### src/rtl/gate_exerciser_if.sv
// rtl/gate_exerciser_if.sv - stimulus/result bundle between gate_exerciser and its controller
// Optional GATE_EXERCISER_FIRST_FAIL_EN adds fail_vec/fail_seen.
interface gate_exerciser_if #(
  parameter int N_IN = 2
);
  logic            start;
  logic [2:0]      op;
  logic [N_IN-1:0] drv;
  logic            dut_out;
  logic            busy;
  logic            done;
  logic            pass;
  logic [N_IN:0]   err_cnt;
`ifdef GATE_EXERCISER_FIRST_FAIL_EN
  logic [N_IN-1:0] fail_vec;
  logic            fail_seen;

  modport master (
    output start, op, dut_out,
    input  drv, busy, done, pass, err_cnt, fail_vec, fail_seen
  );
  modport slave (
    input  start, op, dut_out,
    output drv, busy, done, pass, err_cnt, fail_vec, fail_seen
  );
`else
  modport master (
    output start, op, dut_out,
    input  drv, busy, done, pass, err_cnt
  );
  modport slave (
    input  start, op, dut_out,
    output drv, busy, done, pass, err_cnt
  );
`endif
endinterface

### src/rtl/gate_exerciser.sv
// rtl/gate_exerciser.sv - sweeps all input vectors of a gate under test and counts mismatches
// Optional GATE_EXERCISER_FIRST_FAIL_EN captures the first failing vector.
module gate_exerciser #(
  parameter int N_IN   = 2,
  parameter int SETTLE = 1
) (
  input  logic              clk,
  input  logic              rst,
  gate_exerciser_if.slave   bus
);

  localparam logic [1:0] S_IDLE   = 2'd0;
  localparam logic [1:0] S_WAIT   = 2'd1;
  localparam logic [1:0] S_SAMPLE = 2'd2;
  localparam logic [1:0] S_DONE   = 2'd3;

  // The sample cycle is one of the SETTLE+1 per-vector cycles, so the wait phase covers SETTLE-1 extra.
  localparam logic [7:0]      WAIT_LOAD = (SETTLE > 0) ? 8'(SETTLE - 1) : 8'd0;
  localparam logic [1:0]      NEXT_ST   = (SETTLE > 0) ? S_WAIT : S_SAMPLE;
  localparam logic [N_IN-1:0] LAST_VEC  = '1;

  logic [1:0] state;
  logic [7:0] wcnt;
  logic [2:0] op_q;
  logic       and_r;
  logic       or_r;
  logic       xor_r;
  logic       expect_bit;
  logic       mismatch;

  assign and_r = &bus.drv;
  assign or_r  = |bus.drv;
  assign xor_r = ^bus.drv;

  always_comb begin
    expect_bit = and_r;
    case (op_q)
      3'd1:    expect_bit = or_r;
      3'd2:    expect_bit = xor_r;
      3'd3:    expect_bit = ~and_r;
      3'd4:    expect_bit = ~or_r;
      3'd5:    expect_bit = ~xor_r;
      default: expect_bit = and_r;
    endcase
  end

  assign mismatch = (bus.dut_out != expect_bit);

  always_ff @(posedge clk or posedge rst) begin
    if (rst) begin
      state       <= S_IDLE;
      wcnt        <= '0;
      op_q        <= '0;
      bus.drv     <= '0;
      bus.busy    <= 1'b0;
      bus.done    <= 1'b0;
      bus.pass    <= 1'b0;
      bus.err_cnt <= '0;
`ifdef GATE_EXERCISER_FIRST_FAIL_EN
      bus.fail_vec  <= '0;
      bus.fail_seen <= 1'b0;
`endif
    end else begin
      case (state)
        S_IDLE, S_DONE: begin
          if (state == S_DONE) begin
            bus.busy <= 1'b0;
            bus.done <= 1'b1;
            bus.pass <= (bus.err_cnt == '0);
          end
          if (bus.start) begin
            op_q        <= bus.op;
            bus.drv     <= '0;
            bus.err_cnt <= '0;
            bus.done    <= 1'b0;
            bus.pass    <= 1'b0;
            bus.busy    <= 1'b1;
            wcnt        <= WAIT_LOAD;
            state       <= NEXT_ST;
`ifdef GATE_EXERCISER_FIRST_FAIL_EN
            bus.fail_vec  <= '0;
            bus.fail_seen <= 1'b0;
`endif
          end
        end
        S_WAIT: begin
          if (wcnt == 8'd0) state <= S_SAMPLE;
          else              wcnt  <= wcnt - 8'd1;
        end
        S_SAMPLE: begin
          if (mismatch) begin
            bus.err_cnt <= bus.err_cnt + (N_IN + 1)'(1);
`ifdef GATE_EXERCISER_FIRST_FAIL_EN
            if (!bus.fail_seen) begin
              bus.fail_vec  <= bus.drv;
              bus.fail_seen <= 1'b1;
            end
`endif
          end
          if (bus.drv == LAST_VEC) begin
            state <= S_DONE;
          end else begin
            bus.drv <= bus.drv + N_IN'(1);
            wcnt    <= WAIT_LOAD;
            state   <= NEXT_ST;
          end
        end
        default: state <= S_IDLE;
      endcase
    end
  end

endmodule

### src/flat_wrapper.sv
// flat-port wrapper written by rule: the top's interface ports become plain ports
module gate_exerciser_flat 
#(
  parameter int N_IN   = 2,
  parameter int SETTLE = 1
)
  (clk, rst, bus_start, bus_op, bus_dut_out, bus_drv, bus_busy, bus_done, bus_pass, bus_err_cnt);
  gate_exerciser_if #(.N_IN(N_IN)) bus_i ();
  input  logic clk;
  input  logic rst;
  input wire logic [$bits(bus_i.start)-1:0] bus_start;
  input wire logic [$bits(bus_i.op)-1:0] bus_op;
  input wire logic [$bits(bus_i.dut_out)-1:0] bus_dut_out;
  output wire logic [$bits(bus_i.drv)-1:0] bus_drv;
  output wire logic [$bits(bus_i.busy)-1:0] bus_busy;
  output wire logic [$bits(bus_i.done)-1:0] bus_done;
  output wire logic [$bits(bus_i.pass)-1:0] bus_pass;
  output wire logic [$bits(bus_i.err_cnt)-1:0] bus_err_cnt;
  assign bus_i.start = bus_start;
  assign bus_i.op = bus_op;
  assign bus_i.dut_out = bus_dut_out;
  assign bus_drv = bus_i.drv;
  assign bus_busy = bus_i.busy;
  assign bus_done = bus_i.done;
  assign bus_pass = bus_i.pass;
  assign bus_err_cnt = bus_i.err_cnt;
  gate_exerciser #(.N_IN(N_IN), .SETTLE(SETTLE)) u_core (.clk(clk), .rst(rst), .bus(bus_i));
endmodule
### config.mk
export PLATFORM = ihp-sg13g2
export DESIGN_NAME = gate_exerciser_flat
export DESIGN_NICKNAME = d
export VERILOG_FILES = /design/src/rtl/gate_exerciser_if.sv /design/src/rtl/gate_exerciser.sv /design/src/flat_wrapper.sv
export SDC_FILE = /design/constraint.sdc
export NUM_CORES = 1
export LEC_CHECK = 0
export ABC_AREA = 1
export BUFFER_PORTS_ARGS = -buffer_cell sg13g2_buf_1
export CAP_MARGIN = 30
export CELL_PAD_IN_SITES_DETAIL_PLACEMENT = 2
export CELL_PAD_IN_SITES_GLOBAL_PLACEMENT = 2
export CORE_MARGIN = 24
export CORE_UTILIZATION = 33
export DETAILED_ROUTE_END_ITERATION = 8
export PLACE_DENSITY = 0.88
export SYNTH_ARGS = -nofsm -noshare
export SYNTH_HDL_FRONTEND = slang
export SYNTH_SLANG_ARGS = --single-unit
### constraint.sdc
create_clock -name clk -period 1.25 [get_ports clk]
set_clock_uncertainty 0.2 [all_clocks]
set_input_delay 0.25 -clock clk [delete_from_list [all_inputs] [get_ports clk]]
set_output_delay 0.25 -clock clk [all_outputs]
set_load 0.05 [all_outputs]
### ihp-sg13g2_excerpts/config.mk
# Some lines of ihp-sg13g2/config.mk
# The design's config.mk overrides what is set with ?=.
export DONT_USE_CELLS += \
sg13g2_lgcp_1 \
sg13g2_sighold \
sg13g2_slgcp_1 \
sg13g2_dfrbp_2
export IO_PLACER_V ?= Metal2
export IO_PLACER_H ?= Metal3
export MIN_ROUTING_LAYER    ?= Metal2
export MAX_ROUTING_LAYER    ?= Metal5
### ihp-sg13g2_excerpts/tech.lef
# Some lines of ihp-sg13g2/lef/sg13g2_tech.lef
LAYER Metal1
  TYPE ROUTING ;
  DIRECTION HORIZONTAL ;
  PITCH 0.42 ;
  WIDTH 0.16 ;
END Metal1
LAYER Metal2
  TYPE ROUTING ;
  DIRECTION VERTICAL ;
  PITCH 0.48 ;
  WIDTH 0.20 ;
END Metal2
LAYER Metal3
  TYPE ROUTING ;
  DIRECTION HORIZONTAL ;
  PITCH 0.42 ;
  WIDTH 0.20 ;
END Metal3
LAYER Metal4
  TYPE ROUTING ;
  DIRECTION VERTICAL ;
  PITCH 0.48 ;
  WIDTH 0.20 ;
END Metal4
LAYER Metal5
  TYPE ROUTING ;
  DIRECTION HORIZONTAL ;
  PITCH 0.42 ;
  WIDTH 0.20 ;
END Metal5
# Some lines of ihp-sg13g2/lef/sg13g2_stdcell.lef
SITE CoreSite
  CLASS CORE ;
  SIZE 0.48 BY 3.78 ;
END CoreSite
### ihp-sg13g2_excerpts/setRC.tcl
# Some lines of ihp-sg13g2/setRC.tcl
# kohm/um and pF/um, for estimates until the routed wires are extracted.
set_layer_rc -layer Metal2 -resistance 2.53519E-03 -capacitance 1.69121E-04
set_layer_rc -layer Metal3 -resistance 1.54329E-03 -capacitance 1.82832E-04
set_layer_rc -layer Metal4 -resistance 6.31424E-04 -capacitance 1.66454E-04
set_layer_rc -layer Metal5 -resistance 6.84051E-04 -capacitance 8.57431E-05
set_wire_rc -signal -resistance 2.07259E-03 -capacitance 1.73072E-04
set_wire_rc -clock -resistance 2.48603E-03 -capacitance 1.44812E-04
### ihp-sg13g2_excerpts/cells.lib
/* Parts of the Liberty data used for synthesis and timing (excerpt, values as in the source).
   Cells: for some kinds of gate, the type with the most instances after synthesis (run 1). Some
   cells of the worst setup path after layout (run 1) are included. Delay tables are given for some
   arcs of that path, cut to the rows and columns near its slews and loads. The other tables are
   samples, cut to their first index points. Everything else is left out. */
/* ihp-sg13g2/lib/sg13g2_stdcell_typ_1p20V_25C.lib */
library (sg13g2_stdcell_typ_1p20V_25C) {
  delay_model : table_lookup;
  capacitive_load_unit (1,pf);
  leakage_power_unit : "1pW";
  time_unit : "1ns";
  voltage_unit : "1V";
  nom_temperature : 25;
  nom_voltage : 1.2;
  operating_conditions (sg13g2_stdcell_typ_1p20V_25C) {
    process : 1;
    temperature : 25;
    voltage : 1.2;
  }
  power_lut_template (POWER_7x7ds1) {
    variable_1 : input_transition_time;
    variable_2 : total_output_net_capacitance;
  }
  lu_table_template (TIMING_DELAY_7x7ds1) {
    variable_1 : input_net_transition;
    variable_2 : total_output_net_capacitance;
  }
  power_lut_template (passive_POWER_7x1ds1) {
    variable_1 : input_transition_time;
  }
  cell (sg13g2_buf_2) {
    area : 9.072;
    pin (X) {
      direction : "output";
      function : "A";
      max_capacitance : 0.6;
      timing () {
        related_pin : "A";
        timing_sense : positive_unate;
        timing_type : combinational;
        cell_fall (TIMING_DELAY_7x7ds1) {
          index_1 ("0.0966, 0.174");
          index_2 ("0.001, 0.0468, 0.078");
          values ( \
            "0.0973287, 0.160149, 0.195372", \
            "0.121182, 0.185907, 0.221283" \
          );
        }
      }
    }
    pin (A) {
      direction : "input";
      capacitance : 0.00261926;
    }
  }
  cell (sg13g2_dfrbpq_1) {
    area : 48.9888;
    cell_leakage_power : 510.516;
    pin (Q) {
      direction : "output";
      function : "IQ";
      max_capacitance : 0.3;
    }
    pin (CLK) {
      direction : "input";
      capacitance : 0.00276968;
      internal_power () {
        rise_power (passive_POWER_7x1ds1) {
          index_1 ("0.0186, 0.0966, 0.174");
          values ( \
            "0.0110468, 0.0106605, 0.0106869" \
          );
        }
      }
    }
    pin (D) {
      direction : "input";
      capacitance : 0.00141962;
    }
    pin (RESET_B) {
      direction : "input";
      capacitance : 0.00508666;
    }
    ff (IQ,IQN) {
      clear : "RESET_B'";
      clocked_on : "CLK";
      next_state : "D";
    }
  }
  cell (sg13g2_dfrbpq_2) {
    area : 50.8032;
    pin (Q) {
      direction : "output";
      function : "IQ";
      max_capacitance : 0.6;
      timing () {
        related_pin : "CLK";
        timing_sense : non_unate;
        timing_type : rising_edge;
        cell_fall (TIMING_DELAY_7x7ds1) {
          index_1 ("0.0186, 0.0966");
          index_2 ("0.001, 0.0468");
          values ( \
            "0.166796, 0.229169", \
            "0.204373, 0.266674" \
          );
        }
      }
    }
    pin (CLK) {
      direction : "input";
      capacitance : 0.00277906;
    }
    pin (D) {
      direction : "input";
      capacitance : 0.00142328;
    }
    pin (RESET_B) {
      direction : "input";
      capacitance : 0.00513072;
    }
    ff (IQ,IQN) {
      clear : "RESET_B'";
      clocked_on : "CLK";
      next_state : "D";
    }
  }
  cell (sg13g2_inv_1) {
    area : 5.4432;
    cell_leakage_power : 63.0032;
    pin (Y) {
      direction : "output";
      function : "!(A)";
      max_capacitance : 0.3;
    }
    pin (A) {
      direction : "input";
      capacitance : 0.00286745;
    }
  }
  cell (sg13g2_nand2_1) {
    area : 7.2576;
    cell_leakage_power : 81.2456;
    pin (Y) {
      direction : "output";
      function : "!(A*B)";
      max_capacitance : 0.3;
      internal_power () {
        related_pin : "B";
        rise_power (POWER_7x7ds1) {
          index_1 ("0.0186, 0.0966");
          index_2 ("0.001, 0.0234");
          values ( \
            "0.00191815, 0.00206323", \
            "0.00176814, 0.00192937" \
          );
        }
      }
    }
    pin (A) {
      direction : "input";
      capacitance : 0.00288593;
    }
    pin (B) {
      direction : "input";
      capacitance : 0.00297812;
    }
  }
  cell (sg13g2_nand2_2) {
    area : 10.8864;
    pin (Y) {
      direction : "output";
      function : "!(A*B)";
      max_capacitance : 0.6;
      timing () {
        related_pin : "A";
        timing_sense : negative_unate;
        timing_type : combinational;
        cell_rise (TIMING_DELAY_7x7ds1) {
          index_1 ("0.0186, 0.0966");
          index_2 ("0.001, 0.0468");
          values ( \
            "0.0204448, 0.0866931", \
            "0.0389719, 0.129352" \
          );
        }
      }
      timing () {
        related_pin : "B";
        timing_sense : negative_unate;
        timing_type : combinational;
        cell_fall (TIMING_DELAY_7x7ds1) {
          index_1 ("0.0186, 0.0966, 0.174");
          index_2 ("0.001, 0.0468");
          values ( \
            "0.0335398, 0.133185", \
            "0.0573555, 0.170153", \
            "0.0707263, 0.201703" \
          );
        }
      }
    }
    pin (A) {
      direction : "input";
      capacitance : 0.00559162;
    }
    pin (B) {
      direction : "input";
      capacitance : 0.00571313;
    }
  }
  cell (sg13g2_nor2_2) {
    area : 10.8864;
    pin (Y) {
      direction : "output";
      function : "!(A+B)";
      max_capacitance : 0.3;
      timing () {
        related_pin : "A";
        timing_sense : negative_unate;
        timing_type : combinational;
        cell_rise (TIMING_DELAY_7x7ds1) {
          index_1 ("0.0186, 0.0966, 0.174");
          index_2 ("0.001, 0.0234, 0.039");
          values ( \
            "0.0393946, 0.106203, 0.15156", \
            "0.0627281, 0.136898, 0.183051", \
            "0.0745904, 0.16073, 0.209575" \
          );
        }
      }
    }
    pin (A) {
      direction : "input";
      capacitance : 0.00580332;
    }
    pin (B) {
      direction : "input";
      capacitance : 0.00560432;
    }
  }
}
* After elaboration in Yosys (flattened, before gate mapping)
Index checks and enable logic that the tools add are counted.
** Cells by class
- Eq/ne operators :: 15
- Reduce and logical (&&, ||, !) cells :: 15
- Muxes and demuxes :: 21
- Bitwise logic cells :: 3
- $add $sub $neg :: 3
** Operators by type and width (number)
- 8-bit 2-to-1 mux :: 3
- 8-bit case mux with 3 select lines :: 1
- 2-bit 2-to-1 mux :: 5
- 3-bit AND reduction :: 3
- 8-bit logical NOT :: 1
- 2-bit AND reduction :: 4
- 8-bit by 1-bit subtractor with 8-bit output (second input constant) :: 1
- 2-bit == test (second input constant) :: 3
- 3-bit by 2-bit == test with 1-bit output (second input constant) :: 2
- 3-bit == test (second input constant) :: 2
- 1-bit 2-to-1 mux :: 6
- 3-bit 2-to-1 mux :: 2
- 2-bit inequality test (second input constant) :: 3
- 2-bit case mux with 3 select lines :: 1
- 3-bit case mux with 2 select lines :: 1
- 1-bit case mux with 5 select lines :: 1
- 2-bit by 1-bit inequality test with 1-bit output (second input constant) :: 2
- 2-bit case mux with 2 select lines :: 1
- 2-bit nonzero test :: 2
- 2-bit OR reduction :: 2
- 3-bit by 1-bit adder with 3-bit output (second input constant) :: 1
- 3-bit by 1-bit == test with 1-bit output (second input constant) :: 1
- 3-bit logical NOT :: 1
- 1-bit inverter :: 3
- 5 further kinds :: 5
** Storage, ports and cells
- Output and inout bits :: 8
- Flip-flop bits (word level) :: 21
- Input bits :: 7

* Longest topological paths before layout
Gate-level depths: netlist (run 1).
- Depth in word-level cells :: 6
- Mapped depth :: 12

* Worst setup path after synthesis (run 1)
OpenSTA, ideal clock, no wires.
- Path kind :: reg-to-reg
- Start point :: register, netlist name u_core.bus.drv[0]
- End point :: register, netlist name u_core.bus.err_cnt[0]
- Clock period less this slack :: 1325 ps
- Arrival :: 1006 ps
- Path slack :: -75 ps
- Data required time :: 930 ps
- Library setup time :: 120 ps
- Stages on the path, launching flop included :: 11
- Path through :: dfrbpq_1 > nor2_1 > inv_1 > a21oi_1 > nor2_1 > nand2_1 > nand2_1 > nand3_1 > nand2_1 > nand2_1 > nand2_1
** On the way
- Cells in the longest elaborated chain, start to end :: 6
** Ends and longest elaborated chain
- 2-bit parity, or another cell as far along :: RTL line gate_exerciser.sv:33 : assign xor_r = ^bus.drv;
- 1-bit inverter (on tied branches) :: RTL line gate_exerciser.sv:42, gate_exerciser.sv:40, gate_exerciser.sv:41
- 1-bit case mux with 5 select lines (*) :: RTL line gate_exerciser.sv:37 : case (op_q)
- 1-bit inequality test (*) :: RTL line gate_exerciser.sv:47 : assign mismatch = (bus.dut_out != expect_bit);
- 2-bit by 1-bit inequality test with 1-bit output (no line) (*)
- 3-bit AND reduction (no line) (*)
Mark *: on every way between the ends. The rest lies on a longest branch, timed or not.
A chain may end at the register's enable or synchronous reset.

* Worst setup path in the final report (run 1)
- Start point :: register, netlist name u_core.bus.drv[1]
- End point :: register, netlist name u_core.bus.err_cnt[0]
** On the way
- Cells in the longest elaborated chain, start to end :: 6
** Ends and longest elaborated chain (RTL line)
- 2-bit parity, or another cell as far along :: gate_exerciser.sv:33
- 1-bit inverter (on tied branches) :: gate_exerciser.sv:42, gate_exerciser.sv:40, gate_exerciser.sv:41
- 1-bit case mux with 5 select lines (*) :: gate_exerciser.sv:37
- 1-bit inequality test (*) :: gate_exerciser.sv:47
- 2-bit by 1-bit inequality test with 1-bit output (no line) (*)
- 3-bit AND reduction (no line) (*)
Marked as above.

* The excerpt's cells in the synthesized netlist (run 1)
** Cells by type
- inv_1 :: number 22, total area 119.8 um2
- dfrbpq_1 :: number 21, total area 1028.8 um2
- nand2_1 :: number 20, total area 145.2 um2
- nor2_2 :: number 2, total area 21.8 um2
- nand2_2 :: number 1, total area 10.9 um2
- types not in the excerpt (17) :: number 70, total area 682.2 um2
- total :: number 136, total area 2008.5 um2

* Cell delays on the worst setup path of the routed design (run 1)
Loads are pin plus wire capacitance. Wire resistance can move a delay away from a plain table lookup.
** Start of the path
- Path kind :: reg-to-reg
- Clock arrival at the launching flip-flop :: 0.1904 ns
** Arcs
- dfrbpq_2 :: timing arc CLK to Q, transitions rise to fall, wire delay to the input 0.0000 ns, input transition 0.0437 ns, load capacitance 0.0259 pF, cell delay 0.2126 ns
- nor2_2 :: timing arc A to Y, transitions fall to rise, wire delay to the input 0.0002 ns, input transition 0.0521 ns, load capacitance 0.0170 pF, cell delay 0.0995 ns
- nor2_1 :: timing arc B to Y, transitions rise to fall, wire delay to the input 0.0002 ns, input transition 0.0890 ns, load capacitance 0.0082 pF, cell delay 0.0648 ns
- nand2_2 :: timing arc A to Y, transitions fall to rise, wire delay to the input 0.0001 ns, input transition 0.0442 ns, load capacitance 0.0070 pF, cell delay 0.0363 ns
- nand2_2 :: timing arc B to Y, transitions rise to fall, wire delay to the input 0.0000 ns, input transition 0.0288 ns, load capacitance 0.0064 pF, cell delay 0.0486 ns
- nor2_2 :: timing arc A to Y, transitions fall to rise, wire delay to the input 0.0000 ns, input transition 0.0351 ns, load capacitance 0.0129 pF, cell delay 0.0806 ns
- nand2_2 :: timing arc A to Y, transitions rise to fall, wire delay to the input 0.0002 ns, input transition 0.0749 ns, load capacitance 0.0072 pF, cell delay 0.0585 ns
- nand2_2 :: timing arc A to Y, transitions fall to rise, wire delay to the input 0.0001 ns, input transition 0.0493 ns, load capacitance 0.0051 pF, cell delay 0.0345 ns
- nand3_1 :: timing arc B to Y, transitions rise to fall, wire delay to the input 0.0000 ns, input transition 0.0272 ns, load capacitance 0.0108 pF, cell delay 0.1154 ns
- buf_2 :: timing arc A to X, transitions fall to fall, wire delay to the input 0.0001 ns, input transition 0.1120 ns, load capacitance 0.0156 pF, cell delay 0.1221 ns
- nand3_1 :: timing arc A to Y, transitions fall to rise, wire delay to the input 0.0002 ns, input transition 0.0382 ns, load capacitance 0.0035 pF, cell delay 0.0394 ns
- nand2_1 :: timing arc A to Y, transitions rise to fall, wire delay to the input 0.0000 ns, input transition 0.0431 ns, load capacitance 0.0037 pF, cell delay 0.0495 ns
** End of the path
- Arrival :: 1.1534 ns
- Data required time :: 1.1278 ns
- Path slack :: -0.0256 ns

==> flow_summary.yaml, run 1 <==
outcome:
  status: "finished, violations left"
  violations: "negative setup slack"
hold_path:
  holdCritStartpoint: "bus_op[1]"
  hold_class: "in -> reg"
worst_setup_path:
  critPathCaptureType: "flip-flop"
  r2r-start: "u_core.bus.drv[1]$_DFFE_PP0P_"
  r2r_slack_ns: -0.03
  crit_fanout: 5
  endpoint: "u_core.bus.err_cnt[0]$_DFFE_PP0P_"
  cp-start-kind: "flip-flop"
  crit_start: "u_core.bus.drv[1]$_DFFE_PP0P_"
  crit_type: "reg -> reg"
  worstPathArrival_ns: 1.15
  timing.rr.end: "u_core.bus.err_cnt[0]$_DFFE_PP0P_"
  r2r_cells: 11
  worstPathRequired_ns: 1.13
pwr:
  p_leak_uw: 0.205
  ir_drop_v: 0.00463
  p_int_uw: 1060
  switching_share_pct: 16.0
  combPwrFrac_pct: 4.6
  powerDensity_nw_per_um2: 513
  p_clk_share_pct: 24.9
  power_frac_seq_pct: 70.5
  p_sw_uw: 201
cells_and_area:
  fillerInstances: 373
  drive_gt1_share_pct: 23.3
  seqCellArea_um2: 1040
  area_growth_pct: 22.4
  final_util_pct: 44.0
  diodes: 0
  stdcell_count: 180
  finalInstanceArea_um2: 2460
  multi_input_area_um2: 875
  layout.nets: 186
cts:
  hold_buffers: 0
  numCtsBuffers: 5
  cts.sinks: 21
  ctsRootBufferMaster: "buf_4"
  clk_pin_slew_ns: 0.04
  cts_htree_levels: 2
  cts.path.max_buffers: 2
  clk_latency_ns: 0.19
  cts_tree: "done"
logic_synthesis:
  synth_fp_nets: 143
  synth_common_cells: "22 x inv_1, 21 x dfrbpq_1, 20 x nand2_1"
  postSynthCellCount: 136
  yosysMostFrequentCell: "inv_1"
  ys_ff_latch: 21
  ys_top_cells_by_area: "dfrbpq_1 51%, o21ai_1 7.7%, nand2_1 7.2%"
  yosysSeqAreaShare_pct: 51.2
  synth-main-ff-cell: "dfrbpq_1"
  netlist_area_um2: 2010
  ys_types: 22
  synth_top_area_share_pct: 51.2
  avgSynthCellArea_um2: 14.8
  synth_top_area_cell: "dfrbpq_1"
  ys_warn_count: 1
drt:
  via_per_inst: 5.68
  wl_per_cell_um: 24.3
  num_vias: 1022
  drt_iter0_drc: 40
  firstDrtPassIters: 4
  ant_nets: 0
  drc_errors: 0
  routed_wl_um: 4380
placed_design:
  dpl_cell_area_um2: 2200
  place.gp.congestion: 0.486
  port_buffers: 14
  dpl.hpwl_um: 3180
  dp_cells: 160
floorplanning:
  rows: 19
  die_w_um: 126
  die_h_um: 126
  tapCellCount: 0
  core-area_um2: 5580
  initial_utilization_pct: 36.0
  ios: 15
  die-area_um2: 15900
timing:
  drv_fanout: 0
  rsz0062_at_grt: "yes"
  finalSetupViolCount: 6
  layout_min_cycle_time_ns: 1.28
  layout_setup_ws_ns: -0.0256
  hold_ws_ns: 0.0232
  period_share_pct: 102
  slew_viol_final: 0
  slew_headroom_pct: 90.9
  final-hold-violation-count: 0
  tns_ns: -0.0813
  worst_slew_pin_slew_ns: 0.228
  fmax_mhz: 784
global_route:
  track_usage_pct: 3.93
  antenna_found_initial: 0
  grt_busiest_layer: "Metal2"
  grt_pass1_wl_um: 6960
  use_metal2_pct: 11.1
  grt.metal4_usage_pct: 0
  grt_max_degree: 9
  use_metal3_pct: 5.32
  grt_pass1_vias: 1084
  grt-ovfl-total: 0
flow_run:
  maxCapViolations: 0
[what timing repair did]
action | CTS | global route
hold endpoints to repair | 0 | 0
resized for setup | 7 | 21
endpoints found under the setup margin | 10 | 16
pin swaps | 3 | 14
gates cloned | 0 | 0
setup buffers | 6 | 7
[routing by layer]
layer,share of wire [%],routed length [µm],up-vias
Metal5,0.34,15,-
Metal4,1.9,83,2
Metal3,36,1570,17
Metal2,62,2710,460
Metal1,-,-,543
[cells in the final DEF (no fill, tap or decap), types with 2 or more instances in the layout]
cell       n
a21oi_1    7
buf_1     30
buf_2      5
buf_4      7
dfrbpq_1  14
dfrbpq_2   7
inv_1     21
inv_2      4
nand2_1   13
nand2_2    8
nand3_1   12
nor2_1    10
nor2_2     5
nor2b_2    2
nor3_1     2
nor3_2     2
o21ai_1   17
xnor2_1    6
[power by group through the flow]
stage / Combinational, µW / Clock (µW) / Sequential [µW]
6_report: 58.1 / 314 / 889
5_1_grt: 65.0 / 352 / 888
4_1_cts: 52.9 / 321 / 885
3_5_place_dp: 51.5 / 0 / 894
3_3_place_gp: 49.5 / 0 / 894
2_1_floorplan: 22.5 / 0 / 902
[cells by family (layout without fill, tap and decap cells)]
family	count (synthesis)	after routing	synth area share, %
and+or+nand+nor	56	56	23.4
AOI/OAI and AO/OA	27	27	12.7
buffers and inverters	25	69	7.41
DFF	21	21	51.2
xor gates and xnor gates	6	6	4.34
muxes	1	1	0.903
[registers in the layout (all words and copies together) (netlist names)]
register            count
u_core.bus.done         1
u_core.op_q             3
u_core.wcnt             8
u_core.bus.drv          2
u_core.bus.err_cnt      3
u_core.bus.pass         1
u_core.state            2
u_core.bus.busy         1
[per-stage QoR]
step	total power (µW)	worst slack (ns)
finish	1260	-0.0256
global route	1310	-0.150
CTS	1260	-0.0240
detailed placement	946	-0.0369
global placement	943	0.00845
floorplan	924	0.0151
[final cells by class]
| class | instances | area share (%) |
|---|---|---|
| Timing Repair Buffer | 38 | 12.8 |
| Clock buffer | 5 | 2.95 |
| Inverter | 23 | 5.61 |
| Clock inverter | 3 | 0.664 |
| Multi-Input combinational cell | 90 | 35.6 |
| Sequential cell | 21 | 42.4 |
[critical path, cell delays in order (launching register included)]
cell and delay, ns:
dfrbpq_2 0.21, nor2_2 0.10, nor2_1 0.06, nand2_2 0.04, nand2_2 0.05, nor2_2 0.08
nand2_2 0.06, nand2_2 0.03, nand3_1 0.12, buf_2 0.12, nand3_1 0.04, nand2_1 0.05
[how the worst min path moves through the flow]
stage / end / slack [ns] / cells past startpoint
2_1_floorplan: u_core.wcnt[7]$_DFFE_PP0P_ / 0.05 / 2
3_3_place_gp: u_core.wcnt[7]$_DFFE_PP0P_ / 0.07 / 2
3_5_place_dp: u_core.wcnt[7]$_DFFE_PP0P_ / 0.07 / 2
4_1_cts: u_core.op_q[1]$_DFFE_PP0P_ / 0.02 / 3
5_1_grt: u_core.op_q[1]$_DFFE_PP0P_ / 0.02 / 3
6_report: u_core.op_q[1]$_DFFE_PP0P_ / 0.02 / 3
(Power assumes the default switching activity.)
==> run 2: changes to the inputs <==
Settings changed: CELL_PAD_IN_SITES_DETAIL_PLACEMENT 2 to unset, CELL_PAD_IN_SITES_GLOBAL_PLACEMENT 2 to unset, CORE_UTILIZATION 33 to 51.
==> flow_summary.yaml, run 2 (synthesized netlist as in run 1, its figures left out) <==
cts:
  ctsRootBufferMaster: "buf_2"
  cts.path.max_buffers: 2
  clk_latency_ns: 0.20
  cts.sinks: 21
  numCtsBuffers: 5
  cts_tree: "done"
  clk_pin_slew_ns: 0.07
  cts_htree_levels: 2
worst_setup_path:
  crit_type: "reg -> reg"
  critPathCaptureType: "flip-flop"
  cp-start-kind: "flip-flop"
  r2r_cells: 9
  worstPathArrival_ns: 1.14
  crit_fanout: 4
  timing.rr.end: "u_core.bus.err_cnt[0]$_DFFE_PP0P_"
  r2r_slack_ns: -0.008
  r2r-start: "u_core.bus.drv[0]$_DFFE_PP0P_"
  worstPathRequired_ns: 1.13
drt:
  drc_errors: 0
  drt_iter0_drc: 121
  ant_nets: 0
  wl_per_cell_um: 20.7
  num_vias: 1039
  routed_wl_um: 3690
  firstDrtPassIters: 4
  via_per_inst: 5.84
timing:
  slew_headroom_pct: 91.1
  worst_slew_pin_slew_ns: 0.223
  rsz0062_at_grt: "yes"
  slew_viol_final: 0
  layout_setup_ws_ns: -0.00771
  layout_min_cycle_time_ns: 1.26
  finalSetupViolCount: 1
  fmax_mhz: 795
  drv_fanout: 0
  tns_ns: -0.00771
  period_share_pct: 101
  final-hold-violation-count: 0
cells_and_area:
  stdcell_count: 178
  diodes: 0
  drive_gt1_share_pct: 16.3
  finalInstanceArea_um2: 2360
  largest_reg_flops: 8
  layout.nets: 184
  area_growth_pct: 17.6
  final_util_pct: 66.8
  largest_register: "u_core.wcnt"
  largestRegisters: "u_core.wcnt (8), u_core.bus.err_cnt (3), u_core.op_q (3)"
  final_common_cell: "buf_1"
  layout_common_cells: "31 x buf_1, 24 x inv_1, 20 x nand2_1"
  fillerInstances: 186
pwr:
  powerDensity_nw_per_um2: 495
  finalPower_uw: 1170
  p_leak_uw: 0.0844
  ir_drop_v: 0.00291
hold_path:
  holdCritStartpoint: "bus_op[0]"
  hold_class: "in -> reg"
  min_path_cells: 3
  worstHoldEndpoint: "u_core.op_q[0]$_DFFE_PP0P_"
global_route:
  antenna_found_initial: 0
  grt_pass1_wl_um: 6070
  grt_max_degree: 9
  track_usage_pct: 4.49
  grt-ovfl-total: 0
  grt_pass1_vias: 969
floorplanning:
  die_w_um: 111
  die_h_um: 111
  die-area_um2: 12300
  tapCellCount: 0
  initial_utilization_pct: 56.8
  ios: 15
  core-area_um2: 3540
  rows: 15
outcome:
  violations: "negative setup slack"
  status: "finished, violations left"
placed_design:
  port_buffers: 14
  dpl.hpwl_um: 2860
  dpl_cell_area_um2: 2200
  place.gp.congestion: 0.494
  dp_cells: 162
flow_run:
  maxCapViolations: 0
## run 2: repair_timing
action                                  in CTS  in global routing
pin swaps                                    1                  7
endpoints found under the setup margin       3                 15
hold buffers                                 0                  1
hold endpoints to repair                     0                  1
setup buffers                                2                  5
resized for setup                            5                  8
cloned                                       0                  0
## run 2: worst max-delay path by stage
stage,cells past startpoint,slack (ns),from,to
after floorplan,11,0.02,u_core.bus.drv[0]$_DFFE_PP0P_,u_core.bus.err_cnt[0]$_DFFE_PP0P_
after global placement,12,0.01,u_core.op_q[0]$_DFFE_PP0P_,u_core.bus.err_cnt[2]$_DFFE_PP0P_
after detailed placement,12,-0.10,u_core.op_q[0]$_DFFE_PP0P_,u_core.bus.err_cnt[0]$_DFFE_PP0P_
after CTS,6,0.003,u_core.wcnt[0]$_DFFE_PP0P_,u_core.state[1]$_DFFE_PP0P_
after global routing,9,-0.13,u_core.bus.drv[1]$_DFFE_PP0P_,u_core.bus.err_cnt[0]$_DFFE_PP0P_
final,9,-0.008,u_core.bus.drv[0]$_DFFE_PP0P_,u_core.bus.err_cnt[0]$_DFFE_PP0P_
## run 2: power breakdown
group,total (µW),switching [µW],internal (µW)
clock,235,147,87.2
sequential,883,4.90,878
combinational,51.6,34.4,17.2
total,1170,187,983
## run 2: area by class of cell
type | instances | area (µm²) | area share, %
clock buffer | 5 | 45.4 | 1.92
clock inverter | 3 | 16.3 | 0.691
inverter | 23 | 129 | 5.45
multi-input combinational | 90 | 853 | 36.1
sequential | 21 | 1040 | 44.1
timing repair buffer | 36 | 278 | 11.8
## run 2: per-layer routing
metal | global-route usage (%) | up-vias | routed length, µm
Metal5 | 0 | - | 0
Metal2 | 13.2 | 456 | 2120
Metal4 | 0.154 | 0 | 210
Metal3 | 5.54 | 46 | 1360
Metal1 | - | 537 | -
## run 2: worst max-delay path, stage by stage, from the launching register on
cell,delay (ns)
dfrbpq_2,0.21
nor2_2,0.08
inv_1,0.06
o21ai_1,0.13
nand2_1,0.09
nand2_1,0.05
nand3_1,0.09
buf_2,0.11
nand3_1,0.05
nand2_1,0.07
## run 2: stage by stage
step | worst slack, ns | hold WS [ns]
6_report | -0.00771 | 0.0180
5_1_grt | -0.127 | 0.00381
4_1_cts | 0.00310 | 0.00490
3_5_place_dp | -0.101 | 0.0704
3_3_place_gp | 0.0144 | 0.0671
2_1_floorplan | 0.0151 | 0.0491
==> run 3: changes to the inputs <==
--- a/config.mk
+++ b/config.mk
@@ -13,3 +13,3 @@
 export DETAILED_ROUTE_END_ITERATION = 8
-export PLACE_DENSITY = 0.88
+export PLACE_DENSITY = 0.73
 export SYNTH_ARGS = -nofsm -noshare
==> constraint.sdc (replaced) <==
create_clock -name clk -period 1.25 [get_ports clk]
set_clock_uncertainty 0.2 [all_clocks]
set_input_delay 0.0625 -clock clk [delete_from_list [all_inputs] [get_ports clk]]
set_output_delay 0.0625 -clock clk [all_outputs]
set_load 0.05 [all_outputs]
==> flow_summary.yaml, run 3 (synthesized netlist as in run 1, its figures left out) <==
outcome:
  status: "finished, violations left"
  violations: "negative setup slack"
cells_and_area:
  fillerInstances: 164
  largestRegisters: "u_core.wcnt (8), u_core.bus.err_cnt (3), u_core.op_q (3)"
  layout_common_cells: "44 x buf_1, 23 x inv_1, 17 x o21ai_1"
  diodes: 0
  largest_register: "u_core.wcnt"
  finalInstanceArea_um2: 2570
  final_common_cell: "buf_1"
  final_util_pct: 72.5
  area_growth_pct: 27.7
  layout.nets: 203
  drive_gt1_share_pct: 18.8
  largest_reg_flops: 8
drt:
  ant_nets: 0
  dr_wl_metal3_um: 1650
  firstDrtPassIters: 4
  drc_errors: 0
  num_vias: 1107
  wl_per_cell_um: 20.0
  routed_wl_um: 3940
  wl_metal4_um: 93
  via_per_inst: 5.62
  drt_iter0_drc: 169
  wl_metal2_um: 2190
cts:
  ctsRootBufferMaster: "buf_2"
  cts_tree: "done"
  numCtsBuffers: 5
  cts_htree_levels: 2
  clk_latency_ns: 0.20
  cts.sinks: 21
  cts.path.max_buffers: 2
  clk_pin_slew_ns: 0.07
floorplanning:
  tapCellCount: 0
  die_w_um: 111
  core-area_um2: 3540
  die-area_um2: 12300
  ios: 15
  die_h_um: 111
  initial_utilization_pct: 56.8
  rows: 15
timing:
  rsz0062_at_grt: "yes"
  slew_viol_final: 0
  hold_ws_ns: 0.0499
  worst_slew_pin_slew_ns: 0.222
  layout_setup_ws_ns: -0.0698
  tns_ns: -0.444
  final-hold-violation-count: 0
  drv_fanout: 0
  fmax_mhz: 758
  finalSetupViolCount: 11
  period_share_pct: 106
  slew_headroom_pct: 91.1
  layout_min_cycle_time_ns: 1.32
global_route:
  grt-ovfl-total: 0
  grt_max_degree: 9
  antenna_found_initial: 0
  grt_pass1_wl_um: 5930
  track_usage_pct: 4.32
  grt_pass1_vias: 1067
worst_setup_path:
  cp-start-kind: "flip-flop"
  worstPathRequired_ns: 1.14
  worstPathArrival_ns: 1.21
  r2r-start: "u_core.bus.drv[1]$_DFFE_PP0P_"
  endpoint: "u_core.bus.err_cnt[1]$_DFFE_PP0P_"
  crit_fanout: 5
  crit_type: "reg -> reg"
  r2r_slack_ns: -0.07
  critPathCaptureType: "flip-flop"
  r2r_cells: 9
  timing.rr.end: "u_core.bus.err_cnt[1]$_DFFE_PP0P_"
  crit_start: "u_core.bus.drv[1]$_DFFE_PP0P_"
pwr:
  powerDensity_nw_per_um2: 462
  p_clk_share_pct: 20.4
  ir_drop_v: 0.00288
  combPwrFrac_pct: 5.3
  switching_share_pct: 16.5
  p_leak_uw: 0.0766
  p_sw_uw: 196
  power_frac_seq_pct: 74.3
  p_int_uw: 989
flow_run:
  maxCapViolations: 0
hold_path:
  hold_class: "in -> reg"
placed_design:
  dpl_cell_area_um2: 2190
  port_buffers: 14
  detailedPlace.worstSlack_ns: -0.0514
  place.gp.congestion: 0.500
  dpl.hpwl_um: 2640
run 3: cell types whose count changed in the layout (fill, tap and decap cells not counted), sizes merged:
cell	change
buf	+15
dlygate4sd3	+4
run 3: critical path: stages, from the launching register on:
cell      delay, ns
dfrbpq_2       0.22
nor2_2         0.10
inv_2          0.06
o21ai_1        0.16
nand2_2        0.08
nand2_2        0.04
nand3_1        0.14
buf_2          0.12
nand3_1        0.04
nand2_1        0.05
run 3: per-stage QoR:
| step | std cells | power [µW] |
|---|---|---|
| 6_report | 197 | 1190 |
| 5_1_grt | 197 | 1230 |
| 4_1_cts | 183 | 1180 |
| 3_5_place_dp | 161 | 941 |
| 3_3_place_gp | 161 | 940 |
| 2_1_floorplan | 136 | 924 |
run 3: power groups by stage:
| stage | Sequential (µW) | Combinational [µW] | Clock [µW] |
|---|---|---|---|
| after detailed placement | 894 | 47.8 | 0 |
| after global routing | 880 | 68.5 | 279 |
| final | 881 | 62.4 | 242 |
| after floorplan | 902 | 22.5 | 0 |
| after global placement | 893 | 46.9 | 0 |
| after CTS | 880 | 58.3 | 245 |
run 3: layer usage:
layer,vias to the layer above,global-route usage [%],part of all wire [%]
Metal5,-,0,0
Metal4,0,0,2.4
Metal1,574,-,-
Metal2,509,11.1,56
Metal3,24,6.69,42
run 3: final cells by class:
cell class                      count  area, µm²  area share (%)
Inverter                           23        131            5.09
Multi-Input combinational cell     90        880            34.3
Clock inverter                      3       16.3           0.636
Clock buffer                        5       45.4            1.77
Sequential cell                    21       1040            40.5
Timing Repair Buffer               55        455            17.8
run 3: what timing repair did:
| item | in CTS | in global routing |
|---|---|---|
| gates resized for setup | 3 | 16 |
| pin swaps | 2 | 15 |
| hold endpoints to repair | 13 | 0 |
| setup buffers | 9 | 14 |
| endpoints found under the setup margin | 6 | 12 |
| hold buffers | 5 | 0 |
run 3: how the worst min path moves through the flow:
stage	end	from	depth (start not counted)	slack (ns)
after floorplan	u_core.op_q[0]$_DFFE_PP0P_	bus_op[0]	2	-0.04
after detailed placement	u_core.op_q[1]$_DFFE_PP0P_	bus_op[1]	3	0.03
after global routing	u_core.bus.err_cnt[0]$_DFFE_PP0P_	bus_dut_out	6	0.06
after CTS	u_core.bus.err_cnt[0]$_DFFE_PP0P_	bus_dut_out	6	0.04
after global placement	u_core.op_q[1]$_DFFE_PP0P_	bus_op[1]	3	0.02
final	u_core.bus.err_cnt[0]$_DFFE_PP0P_	bus_dut_out	6	0.05
